File: src/rtl/regfile_pkg.sv
// Shared register-file geometry used by the write-back queue and the regfile.
package regfile_pkg;
    localparam int DATA_W   = 64;
    localparam int ADDR_W   = 6;
    localparam int NUM_REGS = 32;
endpackage

File: src/rtl/regfile_write_queue_if.sv
// Producer handshake plus regfile write port of the write-back queue.
interface regfile_write_queue_if;
    import regfile_pkg::*;

    logic              in_valid;
    logic              in_ready;
    logic [ADDR_W-1:0] in_addr;
    logic [DATA_W-1:0] in_data;
    logic              drain_en;
    logic              write_en;
    logic [ADDR_W-1:0] write_addr;
    logic [DATA_W-1:0] write_data;

    // Master is the pipeline side (producer plus regfile); slave is the queue.
    modport master (
        output in_valid, in_addr, in_data, drain_en,
        input  in_ready, write_en, write_addr, write_data
    );

    modport slave (
        input  in_valid, in_addr, in_data, drain_en,
        output in_ready, write_en, write_addr, write_data
    );
endinterface

File: src/rtl/regfile_fwd_lookup.sv
// Searches the queued entries for chk_addr and returns the youngest match.
module regfile_fwd_lookup
    import regfile_pkg::*;
#(
    parameter int DEPTH = 4,
    localparam int PTR_W = $clog2(DEPTH),
    localparam int CNT_W = PTR_W + 1
) (
    input  logic [ADDR_W-1:0] addr_arr [DEPTH],
    input  logic [DATA_W-1:0] data_arr [DEPTH],
    input  logic [PTR_W-1:0]  rd_ptr,
    input  logic [CNT_W-1:0]  count,
    input  logic [ADDR_W-1:0] chk_addr,
    output logic              pending,
    output logic [DATA_W-1:0] fwd_data
);

    logic [PTR_W-1:0] idx;

    // Walk oldest to youngest so later matches overwrite earlier ones.
    always_comb begin
        pending  = 1'b0;
        fwd_data = '0;
        idx      = '0;
        for (int k = 0; k < DEPTH; k++) begin
            idx = rd_ptr + PTR_W'(k);
            if ((CNT_W'(k) < count) && (addr_arr[idx] == chk_addr)) begin
                pending  = 1'b1;
                fwd_data = data_arr[idx];
            end
        end
    end

endmodule

File: src/rtl/regfile_write_queue.sv
// Write-back FIFO in front of the register file with two read-port forwarding lookups.
module regfile_write_queue
    import regfile_pkg::*;
#(
    parameter int DEPTH = 4,
    localparam int PTR_W = $clog2(DEPTH),
    localparam int CNT_W = PTR_W + 1
) (
    input  logic                  clk,
    input  logic                  reset,
    regfile_write_queue_if.slave  bus,
    input  logic [ADDR_W-1:0]     chk_addr_a,
    output logic                  pending_a,
    output logic [DATA_W-1:0]     fwd_data_a,
    input  logic [ADDR_W-1:0]     chk_addr_b,
    output logic                  pending_b,
    output logic [DATA_W-1:0]     fwd_data_b
);

    logic [ADDR_W-1:0] addr_q [DEPTH];
    logic [DATA_W-1:0] data_q [DEPTH];
    logic [PTR_W-1:0]  rd_ptr_q, rd_ptr_d;
    logic [PTR_W-1:0]  wr_ptr_q, wr_ptr_d;
    logic [CNT_W-1:0]  count_q, count_d;

    logic accept, push, pop;
    logic pend_a_raw, pend_b_raw;
    logic [DATA_W-1:0] fwd_a_raw, fwd_b_raw;

    // in_ready looks only at state so the producer never sees a path from drain_en.
    assign bus.in_ready = !reset && (count_q < CNT_W'(DEPTH));
    assign accept       = bus.in_valid && bus.in_ready;
    assign push         = accept && (bus.in_addr < ADDR_W'(NUM_REGS));

    assign bus.write_en   = !reset && (count_q != '0) && bus.drain_en;
    assign pop            = bus.write_en;
    assign bus.write_addr = bus.write_en ? addr_q[rd_ptr_q] : '0;
    assign bus.write_data = bus.write_en ? data_q[rd_ptr_q] : '0;

    always_comb begin
        rd_ptr_d = rd_ptr_q;
        wr_ptr_d = wr_ptr_q;
        count_d  = count_q;
        if (push) wr_ptr_d = wr_ptr_q + PTR_W'(1);
        if (pop)  rd_ptr_d = rd_ptr_q + PTR_W'(1);
        case ({push, pop})
            2'b10:   count_d = count_q + CNT_W'(1);
            2'b01:   count_d = count_q - CNT_W'(1);
            default: count_d = count_q;
        endcase
    end

    always_ff @(posedge clk or posedge reset) begin
        if (reset) begin
            rd_ptr_q <= '0;
            wr_ptr_q <= '0;
            count_q  <= '0;
        end else begin
            rd_ptr_q <= rd_ptr_d;
            wr_ptr_q <= wr_ptr_d;
            count_q  <= count_d;
        end
    end

    // Entry storage needs no reset: count gates every use of it.
    always_ff @(posedge clk) begin
        if (push) begin
            addr_q[wr_ptr_q] <= bus.in_addr;
            data_q[wr_ptr_q] <= bus.in_data;
        end
    end

    regfile_fwd_lookup #(.DEPTH(DEPTH)) u_fwd_a (
        .addr_arr (addr_q),
        .data_arr (data_q),
        .rd_ptr   (rd_ptr_q),
        .count    (count_q),
        .chk_addr (chk_addr_a),
        .pending  (pend_a_raw),
        .fwd_data (fwd_a_raw)
    );

    regfile_fwd_lookup #(.DEPTH(DEPTH)) u_fwd_b (
        .addr_arr (addr_q),
        .data_arr (data_q),
        .rd_ptr   (rd_ptr_q),
        .count    (count_q),
        .chk_addr (chk_addr_b),
        .pending  (pend_b_raw),
        .fwd_data (fwd_b_raw)
    );

    assign pending_a  = !reset && pend_a_raw;
    assign fwd_data_a = reset ? '0 : fwd_a_raw;
    assign pending_b  = !reset && pend_b_raw;
    assign fwd_data_b = reset ? '0 : fwd_b_raw;

endmodule

File: src/flat_wrapper.sv
// flat-port wrapper written by rule: the top's interface ports become plain ports
module regfile_write_queue_flat import regfile_pkg::*;
#(
    parameter int DEPTH = 4,
    localparam int PTR_W = $clog2(DEPTH),
    localparam int CNT_W = PTR_W + 1
)
  (clk, reset, chk_addr_a, pending_a, fwd_data_a, chk_addr_b, pending_b, fwd_data_b, bus_in_valid, bus_in_addr, bus_in_data, bus_drain_en, bus_in_ready, bus_write_en, bus_write_addr, bus_write_data);
  regfile_write_queue_if bus_i ();
  input  logic clk;
  input  logic reset;
  input  logic [ADDR_W-1:0] chk_addr_a;
  output logic pending_a;
  output logic [DATA_W-1:0] fwd_data_a;
  input  logic [ADDR_W-1:0] chk_addr_b;
  output logic pending_b;
  output logic [DATA_W-1:0] fwd_data_b;
  input wire logic [$bits(bus_i.in_valid)-1:0] bus_in_valid;
  input wire logic [$bits(bus_i.in_addr)-1:0] bus_in_addr;
  input wire logic [$bits(bus_i.in_data)-1:0] bus_in_data;
  input wire logic [$bits(bus_i.drain_en)-1:0] bus_drain_en;
  output wire logic [$bits(bus_i.in_ready)-1:0] bus_in_ready;
  output wire logic [$bits(bus_i.write_en)-1:0] bus_write_en;
  output wire logic [$bits(bus_i.write_addr)-1:0] bus_write_addr;
  output wire logic [$bits(bus_i.write_data)-1:0] bus_write_data;
  assign bus_i.in_valid = bus_in_valid;
  assign bus_i.in_addr = bus_in_addr;
  assign bus_i.in_data = bus_in_data;
  assign bus_i.drain_en = bus_drain_en;
  assign bus_in_ready = bus_i.in_ready;
  assign bus_write_en = bus_i.write_en;
  assign bus_write_addr = bus_i.write_addr;
  assign bus_write_data = bus_i.write_data;
  regfile_write_queue #(.DEPTH(DEPTH)) u_core (.clk(clk), .reset(reset), .bus(bus_i), .chk_addr_a(chk_addr_a), .pending_a(pending_a), .fwd_data_a(fwd_data_a), .chk_addr_b(chk_addr_b), .pending_b(pending_b), .fwd_data_b(fwd_data_b));
endmodule
File: config.mk
export PLATFORM = asap7
export DESIGN_NAME = regfile_write_queue_flat
export DESIGN_NICKNAME = d
export VERILOG_FILES = /design/src/rtl/regfile_pkg.sv /design/src/rtl/regfile_write_queue_if.sv /design/src/rtl/regfile_fwd_lookup.sv /design/src/rtl/regfile_write_queue.sv /design/src/flat_wrapper.sv
export SDC_FILE = /design/constraint.sdc
export NUM_CORES = 1
export LEC_CHECK = 0
export BUFFER_PORTS_ARGS = -buffer_cell BUFx2_ASAP7_75t_R
export CELL_PAD_IN_SITES_DETAIL_PLACEMENT = 2
export CELL_PAD_IN_SITES_GLOBAL_PLACEMENT = 2
export CORE_ASPECT_RATIO = 0.5
export CORE_MARGIN = 1.2
export CORE_UTILIZATION = 35
export CORNER = BC
export DETAILED_ROUTE_END_ITERATION = 6
export HOLD_SLACK_MARGIN = 2.0
export PLACE_DENSITY_LB_ADDON = 0.12
export SYNTH_ARGS = -nofsm -noshare
export SYNTH_HDL_FRONTEND = slang
export SYNTH_SLANG_ARGS = --single-unit
File: constraint.sdc
# times in ps, capacitances in fF
create_clock -name clk -period 410 [get_ports clk]
set_clock_uncertainty 20 [all_clocks]
set_input_delay 41 -clock clk [delete_from_list [all_inputs] [get_ports clk]]
set_output_delay 41 -clock clk [all_outputs]
set_load 2 [all_outputs]
==> reports/qor.yml <==
clock_sinks: 287
grt.overflow.total: 0
groute.usage.overall: 0.1114
rr_startpoint: "u_core.count_q[2]"
fp.coreArea_um2: 948.3
timing.rr.end: "u_core.addr_q[0]"
area_growth_pct: 19.56
worstHoldPathCells: 5
synth_largest_area_cell: "DFFHQNx1"
violations: "negative setup slack"
synth_ff_type: "DFFHQNx1"
hp-class: "input pin to flip-flop"
worst_slew_pin_slew_ps: 246.1
n_fill_cell: 6140
synth_cell_types: 36
num_rows: 80
cp_slowest_cell: "DFFASRHQNx1"
setup_violations: 131
cts_max_level: 1
timing.hold.ws_ps: 8.997
ioPinCount: 288
drc_errors: 0
p_leak_nw: 276.1
wl_m3_um: 5513
synth_seq_cells: 287
cp.required_ps: 349
dp_hpwl_um: 7534
slew_violations: 0
finalPower_w: 0.01129
ys_seq_area_frac: 0.2494
netlist_area_um2: 338.0
drtIter0Drc: 732
worstPathBufferInverterCount: 5
layout-drive-gt1-share: 0.4417
n_antenna_cell: 0
yosysTopAreaCellShare: 0.2416
critPathMostFrequentCell: "BUFx3"
min_from: "bus_in_data[46]"
postSynth.asyncResetShare: 0.02439
routedWlPerCell_um: 3.022
status: "finished with violations"
critPathLaunchType: "flip-flop"
postSynthAreaPerCell_um2: 0.1144
cpPeakStageDelay_ps: 51
start_util: 0.3564
clkTransAtPathRegs_ps: 16
avgViaCountPerCell: 8.249
period_share: 1.131
place_inst: 3260
nNetsFinal: 3535
drt-m2-wl_um: 4527
cts_tree: "built"
hold_violations: 0
fin_util: 0.4261
cts_buffers: 17
grt_max_degree: 75
cp.depth: 13
slew_headroom: 0.2310
fin_cells: 3660
rsz0062_at_grt: "yes"
route.vias.total: 30193
max-vdd-ir-drop_mv: 6.380
clock_path_buffers: 3
synth_warnings: 1
first_pass_iters: 4
gp_congestion: 0.5642
antenna_left: 0
crit_arrival_ps: 403
drv_cap: 0
die-height_um: 24.37
fin_crit_ps: 463.8
cp_top_family: "compound AO/OA/AOI/OAI gates"
wirelength_um: 11060
route.m4.wl_um: 698
criticalPathCategory: "flip-flop to output pin"
max_freq_mhz: 2156
dieArea_um2: 1130
power.density_nw_per_um2: 27930
path_max_fanout: 29
root_buffer: "BUFx16f"
clk_latency_ps: 63
yosys-top-cells-area: "DFFHQNx1 24%, AO21x1 14%, OA211x2 10%"
reg2regPathDepth: 8
fp.dieW_um: 46.34
min_to: "u_core.data_q[238]"
grt_pass1_wl_um: 16080
port_buffers: 287
fin_ws_ps: -53.79
critPathCaptureType: "output pin"
grt_pass1_vias: 28693
r2r_slack_ps: 81
crit_chain: "BUFx10 > BUFx12f > AND2x2 > AO21x2 > BUFx3 > XOR2x2 > NAND2x1 > AO211x2 > NOR2x2 > BUFx6f > AO221x1 > OA211x2 > BUFx3"
syn_inst: 2955
## registers in the layout, summed over array words and instances (netlist names)
register,cells
u_core.data_q,256
u_core.addr_q,24
u_core.count_q,3
u_core.rd_ptr_q,2
u_core.wr_ptr_q,2
## Yosys cell counts, drive strengths merged, types with 35 or more instances
| cell | number |
|---|---|
| OA211 | 292 |
| DFFHQN | 280 |
| NOR2 | 351 |
| AND2 | 183 |
| AO221 | 125 |
| AOI21 | 168 |
| XNOR2 | 35 |
| NAND2 | 252 |
| INV | 129 |
| BUF | 294 |
| AO21 | 553 |
| OA21 | 178 |
## worst max path at each step
stage / start / endpoint
2_1_floorplan: u_core.rd_ptr_q[0] / fwd_data_b[33]
3_5_place_dp: u_core.rd_ptr_q[0] / fwd_data_a[21]
4_1_cts: u_core.rd_ptr_q[0] / fwd_data_b[62]
3_3_place_gp: u_core.rd_ptr_q[0] / fwd_data_a[23]
6_report: u_core.rd_ptr_q[0] / fwd_data_b[20]
5_1_grt: u_core.rd_ptr_q[0] / fwd_data_a[20]
## layout by cell type, fill, tap and decap left out, types with 3 or more instances in the layout
| cell | instances |
|---|---|
| XNOR2x2 | 34 |
| BUFx16f | 6 |
| OA211x2 | 292 |
| AOI21x1 | 168 |
| TIEHIx1 | 7 |
| BUFx3 | 150 |
| BUFx2 | 481 |
| AOI22x1 | 5 |
| AO21x2 | 11 |
| NAND2x1 | 244 |
| XOR2x2 | 7 |
| NAND3x1 | 4 |
| DFFASRHQNx1 | 7 |
| BUFx10 | 3 |
| AO21x1 | 544 |
| OAI21x1 | 16 |
| NOR2x1 | 348 |
| BUFx12f | 30 |
| DFFHQNx1 | 280 |
| AND5x1 | 5 |
| AO221x1 | 124 |
| AND2x4 | 5 |
| AND2x2 | 178 |
| OR3x1 | 32 |
| NAND2x2 | 8 |
| OA21x2 | 179 |
| OR2x2 | 6 |
| AND5x2 | 4 |
| NOR2x2 | 3 |
| INVx1 | 127 |
| INVx5 | 3 |
| INVx3 | 3 |
| BUFx24 | 18 |
| BUFx6f | 79 |
| AND3x1 | 13 |
| BUFx4f | 11 |
## cell type report
cell class | instances | area, um2 | area share
timing repair buffer | 760 | 71.50 | 0.1770
tie | 7 | 0.3062 | 0.0007578
multi-input combinational | 2247 | 227.1 | 0.5622
sequential | 287 | 84.30 | 0.2086
clock inverter | 6 | 0.5249 | 0.001299
clock buffer | 23 | 8.617 | 0.02133
tap | 201 | 5.861 | 0.01451
inverter | 129 | 5.788 | 0.01433
## what timing repair did
action                     4_1_cts  5_1_grt
setup buffers                   26       24
cloned                          21       10
hold buffers                   292        0
pin swaps                       25      123
gates resized for setup        146      141
hold endpoints to repair       280        0
setup endpoints to repair      132      152
## where the power goes
group,internal [W],total (W),switching [W],leakage (nW)
clock network,0.000637,0.00105,0.000417,9.26
registers,0.00210,0.00271,0.000611,43.5
logic,0.00387,0.00752,0.00365,223
total,0.00660,0.0113,0.00468,276
## worst min-delay path, stage by stage
cell	delay [ps]
BUFx2	10
BUFx2	12
BUFx2	12
BUFx2	15
AO21x1	15
## per-stage QoR
| step | setup slack, ps | TNS, ps | cell area (um2) |
|---|---|---|---|
| 2_1_floorplan | 66.44 | 0 | 338.2 |
| 3_3_place_gp | 2.263 | 0 | 355.5 |
| 3_5_place_dp | -2.442 | -16.99 | 355.5 |
| 4_1_cts | -55.59 | -6524 | 396.0 |
| 5_1_grt | -64.19 | -7373 | 404.0 |
| 6_report | -53.79 | -6013 | 404.0 |
## kinds of logic (layout without fill, tap and decap cells)
logic type,Yosys count,after routing,synth area share
XOR/XNOR,42,42,0.01997
flip-flops,287,287,0.2494
buffers and inverters,423,918,0.08400
AO/OA/AOI/OAI,1343,1346,0.4207
AND/OR/NAND/NOR,859,859,0.2258
other,1,7,0.0001294
## layer usage
layer / track usage / vias to the layer above / part of all wire
M1: - / 11421 / -
M6: 0 / 0 / 0
M7: 0 / - / 0
M5: 0.01804 / 0 / 0.029
M3: 0.2448 / 1318 / 0.50
M2: 0.2573 / 17168 / 0.41
M4: 0.01612 / 286 / 0.063
No activity file was read; power rests on OpenSTA's default activity.
